## src/rtl/button_pkg.sv

```systemverilog
// Shared constants for the panel push-button front-end: hold-state encoding,
// button channel indices and 100 MHz timing constants.
`timescale 1ns/1ps
package button_pkg;

  // Hold FSM states; the fourth 2-bit encoding is unused and recovers to S_UP.
  typedef enum logic [1:0] {
    S_UP   = 2'd0,
    S_DOWN = 2'd1,
    S_LONG = 2'd2
  } hold_state_e;

  // Bit positions of the panel buttons on btn_raw.
  localparam int BTN_U = 0;
  localparam int BTN_C = 1;
  localparam int BTN_D = 2;

  // Timing constants at the 100 MHz system clock.
  localparam int CYC_10MS  = 1_000_000;
  localparam int CYC_200MS = 20_000_000;
  localparam int CYC_1S    = 100_000_000;

endpackage

```

## src/rtl/button_channel.sv

```systemverilog
// One push-button channel: two-flop synchroniser, debounce counter and the
// hold FSM that produces press / release / long-press / auto-repeat ticks.
// The debounced level is the stable flop itself, so a clean raw edge shows
// up on level_o 2 + DEBOUNCE_CYCLES cycles later, together with its tick.
`timescale 1ns/1ps
module button_channel
  import button_pkg::*;
#(
  parameter int DEBOUNCE_CYCLES = CYC_10MS,
  parameter int LONG_CYCLES     = CYC_1S,
  parameter int REPEAT_CYCLES   = CYC_200MS
) (
  input  logic clk,
  input  logic reset,
  input  logic btn_raw_i,
  output logic level_o,
  output logic press_o,
  output logic release_o,
  output logic long_o,
  output logic repeat_o
);

  localparam int DB_W  = $clog2(DEBOUNCE_CYCLES);
  localparam int HLD_W = $clog2(LONG_CYCLES);
  localparam int REP_W = $clog2(REPEAT_CYCLES);

  localparam logic [DB_W-1:0]  DB_TERM  = DB_W'(DEBOUNCE_CYCLES - 1);
  localparam logic [HLD_W-1:0] HLD_TERM = HLD_W'(LONG_CYCLES - 1);
  localparam logic [REP_W-1:0] REP_TERM = REP_W'(REPEAT_CYCLES - 1);

  logic             sync1_q, sync2_q;
  logic             stable_q, stable_d;
  logic [DB_W-1:0]  db_cnt_q, db_cnt_d;
  logic [HLD_W-1:0] hold_cnt_q, hold_cnt_d;
  logic [REP_W-1:0] rep_cnt_q, rep_cnt_d;
  hold_state_e      state_q, state_d;
  logic             press_q, release_q, long_q, repeat_q;
  logic             long_d, repeat_d;
  logic             db_term, rise, fall;

  // Two-flop synchroniser for the asynchronous pad.
  always_ff @(posedge clk or posedge reset) begin
    if (reset) begin
      sync1_q <= 1'b0;
      sync2_q <= 1'b0;
    end else begin
      sync1_q <= btn_raw_i;
      sync2_q <= sync1_q;
    end
  end

  // Debounce: count consecutive cycles of disagreement, flip on terminal count.
  always_comb begin
    db_term  = (sync2_q != stable_q) && (db_cnt_q == DB_TERM);
    rise     = db_term && sync2_q;
    fall     = db_term && !sync2_q;
    stable_d = db_term ? ~stable_q : stable_q;
    if ((sync2_q == stable_q) || db_term) begin
      db_cnt_d = '0;
    end else begin
      db_cnt_d = db_cnt_q + 1'b1;
    end
  end

  // Hold FSM next state; a stable fall always wins over long/repeat.
  always_comb begin
    state_d    = state_q;
    hold_cnt_d = hold_cnt_q;
    rep_cnt_d  = rep_cnt_q;
    long_d     = 1'b0;
    repeat_d   = 1'b0;
    case (state_q)
      S_UP: begin
        hold_cnt_d = '0;
        rep_cnt_d  = '0;
        if (rise) begin
          state_d = S_DOWN;
        end
      end
      S_DOWN: begin
        if (fall) begin
          state_d    = S_UP;
          hold_cnt_d = '0;
          rep_cnt_d  = '0;
        end else if (hold_cnt_q == HLD_TERM) begin
          long_d     = 1'b1;
          state_d    = S_LONG;
          hold_cnt_d = '0;
          rep_cnt_d  = '0;
        end else begin
          hold_cnt_d = hold_cnt_q + 1'b1;
        end
      end
      S_LONG: begin
        if (fall) begin
          state_d    = S_UP;
          hold_cnt_d = '0;
          rep_cnt_d  = '0;
        end else if (rep_cnt_q == REP_TERM) begin
          repeat_d  = 1'b1;
          rep_cnt_d = '0;
        end else begin
          rep_cnt_d = rep_cnt_q + 1'b1;
        end
      end
      default: begin
        state_d    = S_UP;
        hold_cnt_d = '0;
        rep_cnt_d  = '0;
      end
    endcase
  end

  // State, counters and registered event ticks.
  always_ff @(posedge clk or posedge reset) begin
    if (reset) begin
      stable_q   <= 1'b0;
      db_cnt_q   <= '0;
      hold_cnt_q <= '0;
      rep_cnt_q  <= '0;
      state_q    <= S_UP;
      press_q    <= 1'b0;
      release_q  <= 1'b0;
      long_q     <= 1'b0;
      repeat_q   <= 1'b0;
    end else begin
      stable_q   <= stable_d;
      db_cnt_q   <= db_cnt_d;
      hold_cnt_q <= hold_cnt_d;
      rep_cnt_q  <= rep_cnt_d;
      state_q    <= state_d;
      press_q    <= rise;
      release_q  <= fall;
      long_q     <= long_d;
      repeat_q   <= repeat_d;
    end
  end

  assign level_o   = stable_q;
  assign press_o   = press_q;
  assign release_o = release_q;
  assign long_o    = long_q;
  assign repeat_o  = repeat_q;

endmodule

```

## src/rtl/button_event_conditioner.sv

```systemverilog
// Panel push-button front-end: NUM_BTN independent conditioned channels plus
// a combined press tick that drives the click buzzer.
`timescale 1ns/1ps
module button_event_conditioner
  import button_pkg::*;
#(
  parameter int NUM_BTN         = 3,
  parameter int DEBOUNCE_CYCLES = CYC_10MS,
  parameter int LONG_CYCLES     = CYC_1S,
  parameter int REPEAT_CYCLES   = CYC_200MS
) (
  input  logic               clk,
  input  logic               reset,
  input  logic [NUM_BTN-1:0] btn_raw,
  output logic [NUM_BTN-1:0] btn_level,
  output logic [NUM_BTN-1:0] press_tick,
  output logic [NUM_BTN-1:0] release_tick,
  output logic [NUM_BTN-1:0] long_tick,
  output logic [NUM_BTN-1:0] repeat_tick,
  output logic               any_press_tick
);

  for (genvar i = 0; i < NUM_BTN; i++) begin : g_chan
    button_channel #(
      .DEBOUNCE_CYCLES (DEBOUNCE_CYCLES),
      .LONG_CYCLES     (LONG_CYCLES),
      .REPEAT_CYCLES   (REPEAT_CYCLES)
    ) u_chan (
      .clk       (clk),
      .reset     (reset),
      .btn_raw_i (btn_raw[i]),
      .level_o   (btn_level[i]),
      .press_o   (press_tick[i]),
      .release_o (release_tick[i]),
      .long_o    (long_tick[i]),
      .repeat_o  (repeat_tick[i])
    );
  end

  // Press ticks are already registered, so the OR is a clean 1-cycle pulse.
  assign any_press_tick = |press_tick;

endmodule

```

## config.mk

```make
export PLATFORM = ihp-sg13g2
export DESIGN_NAME = button_event_conditioner
export DESIGN_NICKNAME = d
export VERILOG_FILES = /design/src/rtl/button_pkg.sv /design/src/rtl/button_channel.sv /design/src/rtl/button_event_conditioner.sv
export SDC_FILE = /design/constraint.sdc
export NUM_CORES = 1
export LEC_CHECK = 0
export BUFFER_PORTS_ARGS = -buffer_cell sg13g2_buf_4
export CAP_MARGIN = 10
export CORE_MARGIN = 20
export CORE_UTILIZATION = 55
export CTS_CLUSTER_DIAMETER = 100
export CTS_CLUSTER_SIZE = 4
export DETAILED_ROUTE_END_ITERATION = 10
export HOLD_SLACK_MARGIN = 0.12
export PLACE_DENSITY_LB_ADDON = 0.2
export REMOVE_ABC_BUFFERS = 1
export SYNTH_ARGS = -nofsm -noshare
export SYNTH_HDL_FRONTEND = slang
export SYNTH_HIERARCHICAL = 1
export SYNTH_SLANG_ARGS = --single-unit
```

## constraint.sdc

```tcl
create_clock -name clk -period 2 [get_ports clk]
set_input_delay 0 -clock clk [delete_from_list [all_inputs] [get_ports clk]]
set_output_delay 0 -clock clk [all_outputs]
set_load 0.03 [all_outputs]
```

==> results of run 1 <==
[synthesized netlist by cell type, types with 13 or more instances]
| cell type | n |
|---|---|
| nor2_1 | 109 |
| or3_1 | 27 |
| a22oi_1 | 34 |
| o21ai_1 | 112 |
| inv_1 | 99 |
| a21oi_1 | 77 |
| and3_1 | 23 |
| nand3_1 | 100 |
| mux2_1 | 30 |
| buf_2 | 34 |
| nor3_2 | 22 |
| and2_1 | 34 |
| nor4_1 | 30 |
| nor3_1 | 57 |
| xor2_1 | 40 |
| dfrbpq_1 | 243 |
| and4_1 | 30 |
| buf_4 | 20 |
| a21o_1 | 26 |
| nand2b_1 | 13 |
| nand4_1 | 99 |
| nor2b_1 | 15 |
| xnor2_1 | 34 |
| nand3b_1 | 23 |
| buf_1 | 46 |
| nand2_1 | 100 |
[state kept, by name, summed over array words and instances, names as in the netlist]
register                  cells
g_chan.u_chan/long_o          3
g_chan.u_chan/press_o         3
g_chan.u_chan/release_o       3
g_chan.u_chan/hold_cnt_q     81
g_chan.u_chan/state_q         6
g_chan.u_chan/level_o         3
g_chan.u_chan/sync1_q         3
g_chan.u_chan/rep_cnt_q      75
g_chan.u_chan/sync2_q         3
g_chan.u_chan/repeat_o        3
g_chan.u_chan/db_cnt_q       60
[metrics by stage]
stage	setup slack, ns	TNS [ns]	cells
floorplan	-0.689	-17.46	1422
global placement	0.287	0	1581
detailed placement	0.260	0	1581
CTS	0.236	0	1670
global route	0.0690	0	1670
finish	0.228	0	1670
[final cells by class]
cell class              count  area (sq um)
clock buffers              81          3650
clock inverters             1          5.44
fillers                  2057         15600
inverters                 100           550
multi-input cells        1079         11300
flip-flops and latches    243         11900
repair buffers            166          1440
[power breakdown]
group | internal (mW) | switching (mW)
registers | 6.61 | 0.0138
logic | 0.0341 | 0.0845
clock network | 5.82 | 2.02
[layer usage]
metal   part of all wire  GRT usage  routed length, microns
Metal2              0.53      0.209                   21700
Metal3              0.44      0.133                   18100
Metal4             0.024   0.000469                     994
Metal5          0.000074          0                       3
[how the worst max path moves through the flow]
stage | from | depth (start not counted) | end | slack [ns]
2_1_floorplan | g_chan[0].u_chan/db_cnt_q[0]$_DFF_PP0_ | 5 | g_chan[0].u_chan/hold_cnt_q[16]$_DFFE_PP0P_ | -0.69
3_3_place_gp | g_chan[0].u_chan/db_cnt_q[0]$_DFF_PP0_ | 7 | g_chan[0].u_chan/hold_cnt_q[18]$_DFFE_PP0P_ | 0.29
3_5_place_dp | g_chan[0].u_chan/hold_cnt_q[0]$_DFFE_PP0P_ | 6 | g_chan[0].u_chan/rep_cnt_q[12]$_DFFE_PP0P_ | 0.26
4_1_cts | g_chan[0].u_chan/hold_cnt_q[0]$_DFFE_PP0P_ | 6 | g_chan[0].u_chan/rep_cnt_q[17]$_DFFE_PP0P_ | 0.24
5_1_grt | g_chan[0].u_chan/hold_cnt_q[0]$_DFFE_PP0P_ | 6 | g_chan[0].u_chan/rep_cnt_q[12]$_DFFE_PP0P_ | 0.07
6_report | g_chan[0].u_chan/hold_cnt_q[0]$_DFFE_PP0P_ | 6 | g_chan[0].u_chan/rep_cnt_q[12]$_DFFE_PP0P_ | 0.23
[logic make-up (layout without fill, tap and decap cells)]
kind of cell,Yosys count,count (layout),synth area share
mux,30,30,0.0216
buf+inv,216,348,0.0774
xor+xnor,74,74,0.0427
flops,243,243,0.473
compound gates,253,253,0.0983
simple gates,722,722,0.287
[critical path, cell delays in order (launching register included)]
cell and delay [ns]:
dfrbpq_1 0.24, and4_1 0.28, and4_1 0.28, nand4_1 0.31
buf_1 0.22, a21oi_1 0.14, mux2_1 0.18
==> key figures, run 1 <==
Drt
  – DRT Wirelength: 40.8 mm
  – Detailed Routing Iterations Pass 1: 4
  – Via density: 6.83
  – DR WL/cell: 24.4 microns
  – Detail Route Antenna Nets: 0
  – DR DRC count: 0
  – Detailed-route via count: 11405
  – DR iter-0 viols: 664

Place
  – RePlAce Congestion: 0.469
  – DP Area: 25100 sq um
  – DP HPWL: 28.6 mm
  – Count of buffers from port buffering: 20

Final layout
  – Final Cell Area: 28900 sq um
  – Commonest non-fill, non-tap cell in the layout: dfrbpq_1
  – Fin util: 0.650
  – Nets: 1673
  – Fraction of layout cells with a size suffix above 1: 0.0910
  – Area grow syn2layout: 14.7%
  – Most frequent cells in the layout: dfrbpq_1, buf_1, o21ai_1
  – # diodes: 0

Pwr
  – Pwr per Cell Area: 505 nW/um^2
  – P_leak: 1180 nW
  – Total power: 14.6 mW
  – IR drop worst, VDD: 8.71 mV

Critical path
  – Crit end category: register
  – Critical Path RT: 2.26 ns
  – Worst setup SP type: register
  – R2R Path End: g_chan[0].u_chan/rep_cnt_q[12]$_DFFE_PP0P_
  – Crit path arrival time: 2.04 ns
  – RR Startpoint: g_chan[0].u_chan/hold_cnt_q[0]$_DFFE_PP0P_
  – Reg2reg setup slack: 0.23 ns
  – Critical path class: reg2reg
  – Worst R2R Path Depth: 6
  – Worst Path Max Fanout: 8

Global routing
  – Total gr overflow: 0
  – Global Route Usage Sum: 0.0836
  – Largest net degree at the start of global routing: 17
  – Vias in the first global route: 11389
  – Antenna violations before repair: 0
  – Global-route wire length before repair: 68.2 mm

Worst hold path
  – Hold Path Class: reg2reg
  – Hold Startpoint: g_chan[1].u_chan/sync1_q$_DFF_PP0_
  – WHS Path Cells: 0
  – Hold endpoint: g_chan[1].u_chan/sync2_q$_DFF_PP0_

CTS
  – Setup Fix Bufs, Post-CTS: 0
  – Clock slew seen by the registers of the worst setup and hold paths: 0.02 ns
  – CTS H-tree depth: 4
  – Clk root buf: buf_8
  – Post-CTS sizing: 0
  – Post-CTS Hold Buffers: 7
  – Skew-Pair Late Insertion Delay: 0.38 ns
  – TritonCTS Buffers: 78
  – CTS tree: built
  – CTS Sinks: 243
  – Maximum clock path buffer count: 3

Outcome
  – Failing checks: max-fanout violations
  – Run status: finished, violations left

Floorplan
  – Tap cells: 0
  – Initial Util: 0.566
  – Die height: 254 microns
  – Number of core rows: 55
  – Num ports: 21
  – Die area: 64400 sq um
  – DIE WIDTH: 254 microns
  – Core Footprint: 44400 sq um

STA
  – Max Freq: 564 MHz
  – Final Critical Period: 1.77 ns
  – Clock Skews: 0.00523 ns
  – Fin. max-slew vios: 0
  – Final period util: 0.886
  – Setup violations, final: 0
  – Max-fanout violation count: 1
  – Worst hold margin: 0.194 ns
  – Unrepaired setup endpoints after global routing: false
  – Hold Fails Final Rpt: 0
  – Slew @ Worst Pin: 0.525 ns
  – Relative slew slack: 0.791

Flow run
  – Max Cap Viol: 0

Yosys
  – Main flop type after synthesis: dfrbpq_1
  – Yosys warns: 6
  – Register area share after synthesis: 0.473
  – Cells after Synth: 1538
  – Synth area leader: dfrbpq_1
  – Syn_area_per_cell: 16.4 sq um
  – Synth area leaders: dfrbpq_1, nand4_1, o21ai_1
  – Synth Cell Area: 25200 sq um
  – Synth top area share: 0.473
  – Flops & latches, synth: 243
  – Synth cell types: 38
Power figures use the tool's default switching activity.
==> inputs of run 2 (changes only) <==
--- a/config.mk
+++ b/config.mk
@@ -14,2 +14,3 @@
 export DETAILED_ROUTE_END_ITERATION = 10
+export GPL_TIMING_DRIVEN = 0
 export HOLD_SLACK_MARGIN = 0.12
==> constraint.sdc (replaced) <==
create_clock -name clk -period 2 [get_ports clk]
set_input_delay 0.1 -clock clk [delete_from_list [all_inputs] [get_ports clk]]
set_output_delay 0.1 -clock clk [all_outputs]
set_load 0.03 [all_outputs]
==> run 2 against run 1 <==
  * The run still ends with max-fanout violations unresolved
  * Power increased by 0.17%
  * Utilization up 0.21 points
  * Critical path depth is 4 higher
  * Critical path type unchanged
==> key figures, run 2 (synthesized netlist as in run 1, its figures left out) <==
Outcome
  – Run status: finished, violations left
  – Failing checks: max-fanout violations

Drt
  – Detailed Routing Iterations Pass 1: 5
  – Via density: 6.93
  – DR DRC count: 0
  – DRT Wirelength: 43.6 mm
  – Detail Route Metal3 WL: 18.4 mm
  – DRT Metal2 WL: 23.8 mm
  – Detailed-route via count: 11684
  – WL Metal4: 1.32 mm
  – Max Used Layer: Metal5
  – Detail Route Antenna Nets: 0
  – DR WL/cell: 25.9 microns
  – DR iter-0 viols: 632

Floorplan
  – Core Footprint: 44400 sq um
  – Die area: 64400 sq um
  – Num ports: 21
  – Tap cells: 0
  – Number of core rows: 55
  – Initial Util: 0.566
  – Die height: 254 microns
  – DIE WIDTH: 254 microns

Critical path
  – CP most frequent cell: buf_1
  – Crit end category: register
  – Worst-path cell chain: and4_1 > nand4_1 > buf_2 > o21ai_1 > buf_2 > buf_1 > buf_1 > buf_1 > or2_2 > a21oi_1
  – Critical path class: reg2reg
  – Crit path arrival time: 2.14 ns
  – Worst Path Max Fanout: 8
  – Worst setup SP type: register
  – CP max stage delay: 0.27 ns
  – Worst path slowest cell: and4_1
  – Critical Path RT: 2.26 ns

STA
  – Max-fanout violation count: 1
  – Clock Skews: 0.00684 ns
  – Hold Fails Final Rpt: 0
  – Setup ws final: 0.118 ns
  – Setup violations, final: 0
  – Max Freq: 531 MHz
  – Fin. max-slew vios: 0
  – Final period util: 0.941
  – Relative slew slack: 0.763
  – Setup TNS: 0 ns
  – Slew @ Worst Pin: 0.595 ns
  – Final Critical Period: 1.88 ns

Final layout
  – Commonest non-fill, non-tap cell in the layout: dfrbpq_1
  – Biggest regs: g_chan.u_chan/hold_cnt_q (81), g_chan.u_chan/rep_cnt_q (75), g_chan.u_chan/db_cnt_q (60)
  – Total area of sequential cells: 11900 sq um
  – Fin util: 0.652
  – Max FFs per register: 81
  – Nets: 1688
  – # diodes: 0
  – Largest Register: g_chan.u_chan/hold_cnt_q
  – Layout fillers: 2040
  – Fraction of layout cells with a size suffix above 1: 0.0932
  – Most frequent cells in the layout: dfrbpq_1, buf_1, o21ai_1
  – Footprint of the multi-input gates: 11300 sq um
  – Area grow syn2layout: 15.1%

CTS
  – CTS H-tree depth: 4
  – Clock slew seen by the registers of the worst setup and hold paths: 0.02 ns
  – CTS Sinks: 243
  – Maximum clock path buffer count: 3
  – CTS tree: built
  – TritonCTS Buffers: 78
  – Skew-Pair Late Insertion Delay: 0.39 ns
  – Clk root buf: buf_8

Global routing
  – Total gr overflow: 0
  – Global-route wire length before repair: 71.5 mm
  – Antenna violations before repair: 0
  – Global Route Usage Sum: 0.0886
  – Largest net degree at the start of global routing: 17
  – Vias in the first global route: 11372

Flow run
  – Max Cap Viol: 0

Worst hold path
  – Hold Path Class: in2async

Place
  – DP HPWL: 30.5 mm
  – RePlAce Congestion: 0.463
  – Place WS: -0.0101 ns
  – Count of buffers from port buffering: 20

Pwr
  – Pwr per Cell Area: 505 nW/um^2
  – IR drop worst, VDD: 9.96 mV
  – Total power: 14.6 mW
  – P_leak: 1180 nW
-- run 2: area by class of cell --
type | instances | share of cell area
Clock buffer | 81 | 0.126
Sequential cell | 243 | 0.411
Timing Repair Buffer | 181 | 0.0525
Inverter | 100 | 0.0190
Clock inverter | 1 | 0.000188
Multi-Input combinational cell | 1079 | 0.391
-- run 2: path summary, 6_finish.rpt --
path | startpoint | endpoint | slack [ns] | cells past startpoint
setup / recovery | g_chan[0].u_chan/db_cnt_q[0]$_DFF_PP0_ | g_chan[0].u_chan/hold_cnt_q[24]$_DFFE_PP0P_ | 0.12 | 10
hold / removal | reset | g_chan[2].u_chan/rep_cnt_q[15]$_DFFE_PP0P_ | 0.17 | 3
setup reg to reg | g_chan[0].u_chan/db_cnt_q[0]$_DFF_PP0_ | g_chan[0].u_chan/hold_cnt_q[24]$_DFFE_PP0P_ | 0.12 | 10
hold reg to reg | g_chan[0].u_chan/sync1_q$_DFF_PP0_ | g_chan[0].u_chan/sync2_q$_DFF_PP0_ | 0.19 | 0
max in group asynchronous | reset | g_chan[0].u_chan/rep_cnt_q[17]$_DFFE_PP0P_ | 1.18 | 6
min in group clk | btn_raw[2] | g_chan[2].u_chan/sync1_q$_DFF_PP0_ | 0.19 | 2
-- run 2: through the flow --
stage	hold slack (ns)	area, sq um	instances
6_report	0.175	28900	1685
5_1_grt	0.144	28900	1685
4_1_cts	0.146	28800	1671
3_5_place_dp	0.184	25100	1586
3_3_place_gp	0.185	24000	1442
2_1_floorplan	0.132	23800	1422
-- run 2: where the power goes --
group          internal (mW)  switching [mW]  total (mW)
logic                 0.0309          0.0899       0.121
clock network           5.82            2.04        7.87
registers               6.61          0.0137        6.62
-- run 2: timing repair --
item	in CTS	in global routing
pin swaps	0	6
endpoints found under the setup margin	4	54
resized for setup	1	10
endpoints found under the hold margin	3	0
setup buffers	0	14
gates cloned	0	0
hold buffers	3	0
-- run 2: worst max-delay path, delay by kind of cell (launching register included) --
family                 cells  cell delay, ns
flip-flops                 1            0.22
buffers and inverters      5            0.79
AND/OR/NAND/NOR            3            0.58
AO/OA/AOI/OAI              2            0.17
-- run 2: metal layers --
layer,GRT usage,vias up
Metal1,-,5946
Metal2,0.228,5470
Metal3,0.136,266
Metal4,0,2
Metal5,0,-
==> inputs of run 3 (changes only) <==
Settings changed: MAX_ROUTING_LAYER set to Metal4, REMOVE_ABC_BUFFERS 1 to unset.
==> run 3 against run 2 <==
  * The flow still finishes with violations (max-fanout violations)
  * Final cell count increased by 4.8%
  * Power about the same
  * Fmax decreased by 0.62%
  * Critical endpoint is now g_chan[2].u_chan/rep_cnt_q[9]$_DFFE_PP0P_
  * Highest routed layer is now Metal4
==> key figures, run 3 (synthesized netlist as in run 1, its figures left out) <==
STA
  – Clock Skews: 0.00727 ns
  – Final period util: 0.947
  – Hold Fails Final Rpt: 0
  – Max Freq: 528 MHz
  – Max-fanout violation count: 1
  – Slew @ Worst Pin: 0.530 ns
  – Setup ws final: 0.106 ns
  – Setup violations, final: 0
  – Setup TNS: 0 ns
  – Fin. max-slew vios: 0
  – Relative slew slack: 0.789
  – Worst hold margin: 0.184 ns
  – Final Critical Period: 1.89 ns

Drt
  – DR WL/cell: 26.9 microns
  – Detailed Routing Iterations Pass 1: 5
  – DR DRC count: 0
  – Max Used Layer: Metal4
  – Detail Route Antenna Nets: 0
  – DR iter-0 viols: 900
  – DRT Wirelength: 47.6 mm
  – Via density: 6.81
  – Detailed-route via count: 12033
  – Detail Route Metal3 WL: 20.5 mm
  – WL Metal4: 1.70 mm
  – DRT Metal2 WL: 25.4 mm

Final layout
  – Final Cell Area: 30200 sq um
  – Layout fillers: 1994
  – Footprint of the multi-input gates: 11300 sq um
  – Largest Register: g_chan.u_chan/hold_cnt_q
  – Total area of sequential cells: 11900 sq um
  – Area grow syn2layout: 20.0%
  – Nets: 1769
  – Most frequent cells in the layout: dfrbpq_1, buf_1, o21ai_1
  – # diodes: 0
  – Fraction of layout cells with a size suffix above 1: 0.135
  – Max FFs per register: 81
  – Biggest regs: g_chan.u_chan/hold_cnt_q (81), g_chan.u_chan/rep_cnt_q (75), g_chan.u_chan/db_cnt_q (60)
  – Commonest non-fill, non-tap cell in the layout: dfrbpq_1

Place
  – DP Area: 26200 sq um
  – Place WS: -0.420 ns
  – Count of buffers from port buffering: 20
  – DP HPWL: 33.7 mm
  – RePlAce Congestion: 0.570

Pwr
  – Sw frac: 0.147
  – IR drop worst, VDD: 13.1 mV
  – Gate power share: 0.009
  – Pwr per Cell Area: 484 nW/um^2
  – Sw Pwr: 2.15 mW
  – P_leak: 1120 nW
  – Clock power share: 0.538
  – Sequential share of power: 0.453
  – Internal power: 12.5 mW

Floorplan
  – DIE WIDTH: 254 microns
  – Number of core rows: 55
  – Die area: 64400 sq um
  – Num ports: 21
  – Die height: 254 microns
  – Core Footprint: 44400 sq um
  – Initial Util: 0.566
  – Tap cells: 0

Critical path
  – Crit path arrival time: 2.15 ns
  – Worst setup path start: g_chan[2].u_chan/hold_cnt_q[22]$_DFFE_PP0P_
  – Worst setup SP type: register
  – Critical Path RT: 2.25 ns
  – RR Startpoint: g_chan[2].u_chan/hold_cnt_q[22]$_DFFE_PP0P_
  – Worst Path Max Fanout: 8
  – Crit end category: register
  – Critical path class: reg2reg

CTS
  – CTS tree: built
  – Clk root buf: buf_8
  – Maximum clock path buffer count: 3
  – TritonCTS Buffers: 78
  – Skew-Pair Late Insertion Delay: 0.39 ns
  – CTS H-tree depth: 4
  – Clock slew seen by the registers of the worst setup and hold paths: 0.02 ns
  – CTS Sinks: 243

Outcome
  – Run status: finished, violations left
  – Failing checks: max-fanout violations

Global routing
  – Global-route wire length before repair: 77.5 mm
  – Antenna violations before repair: 0
  – Largest net degree at the start of global routing: 17
  – Vias in the first global route: 12031
  – Total gr overflow: 0
  – Global Route Usage Sum: 0.134

Worst hold path
  – Hold Path Class: in2reg
  – Hold Startpoint: btn_raw[0]

Yosys
  – Post-synthesis net count: 1543

Flow run
  – Max Cap Viol: 0
==> run 3: changes by cell type in the layout (fill, tap and decap cells not counted), sizes merged <==
| cell | delta |
|---|---|
| dlygate4sd3 | +1 |
| buf | +80 |
==> run 3: what timing repair did <==
item	in CTS	in global routing
hold endpoints to repair	4	0
gates resized for setup	12	21
hold buffers	4	0
setup buffers	7	7
setup endpoints to repair	43	79
pin swaps	3	6
==> run 3: through the flow <==
step / power, mW / instances / util
final: 14.6 / 1766 / 0.680
after global routing: 14.9 / 1766 / 0.680
after CTS: 14.7 / 1759 / 0.677
after detailed placement: 6.79 / 1666 / 0.591
after global placement: 6.79 / 1558 / 0.573
after floorplan: 6.75 / 1538 / -
==> run 3: per-layer routing <==
| metal | vias up | GRT usage |
|---|---|---|
| Metal5 | - | - |
| Metal4 | 0 | 0.000671 |
| Metal1 | 6118 | - |
| Metal2 | 5570 | 0.249 |
| Metal3 | 345 | 0.148 |
==> run 3: worst max-delay path, cell delays in order (launching register included) <==
cell,delay [ns]
dfrbpq_1,0.23
and4_1,0.18
buf_1,0.12
nand2_1,0.17
or4_1,0.26
and3_1,0.10
buf_1,0.11
buf_2,0.12
buf_1,0.17
or4_1,0.22
a21oi_1,0.09
==> run 3: area by class of cell <==
class / count / area share
sequential: 243 / 0.395
timing repair buffer: 146 / 0.0441
multi-input combinational: 1079 / 0.375
clock inverter: 1 / 0.000180
inverter: 100 / 0.0182
buffer: 116 / 0.0471
clock buffer: 81 / 0.121
==> run 3: power by group through the flow <==
stage | Combinational [mW] | Clock [mW] | Sequential, mW
2_1_floorplan | 0.0753 | 0 | 6.68
3_3_place_gp | 0.104 | 0 | 6.69
3_5_place_dp | 0.130 | 0 | 6.66
4_1_cts | 0.137 | 7.90 | 6.62
5_1_grt | 0.149 | 8.13 | 6.62
6_report | 0.136 | 7.86 | 6.62
==> run 3: final timing paths <==
path | endpoint | cells after the start | slack, ns
min | g_chan[0].u_chan/sync1_q$_DFF_PP0_ | 2 | 0.18
min reg2reg | g_chan[0].u_chan/sync2_q$_DFF_PP0_ | 0 | 0.19
max in group asynchronous | g_chan[0].u_chan/hold_cnt_q[20]$_DFFE_PP0P_ | 7 | 0.71
min in group asynchronous | g_chan[0].u_chan/hold_cnt_q[9]$_DFFE_PP0P_ | 4 | 0.47
max reg2reg | g_chan[2].u_chan/rep_cnt_q[9]$_DFFE_PP0P_ | 10 | 0.11
max | g_chan[2].u_chan/rep_cnt_q[9]$_DFFE_PP0P_ | 10 | 0.11
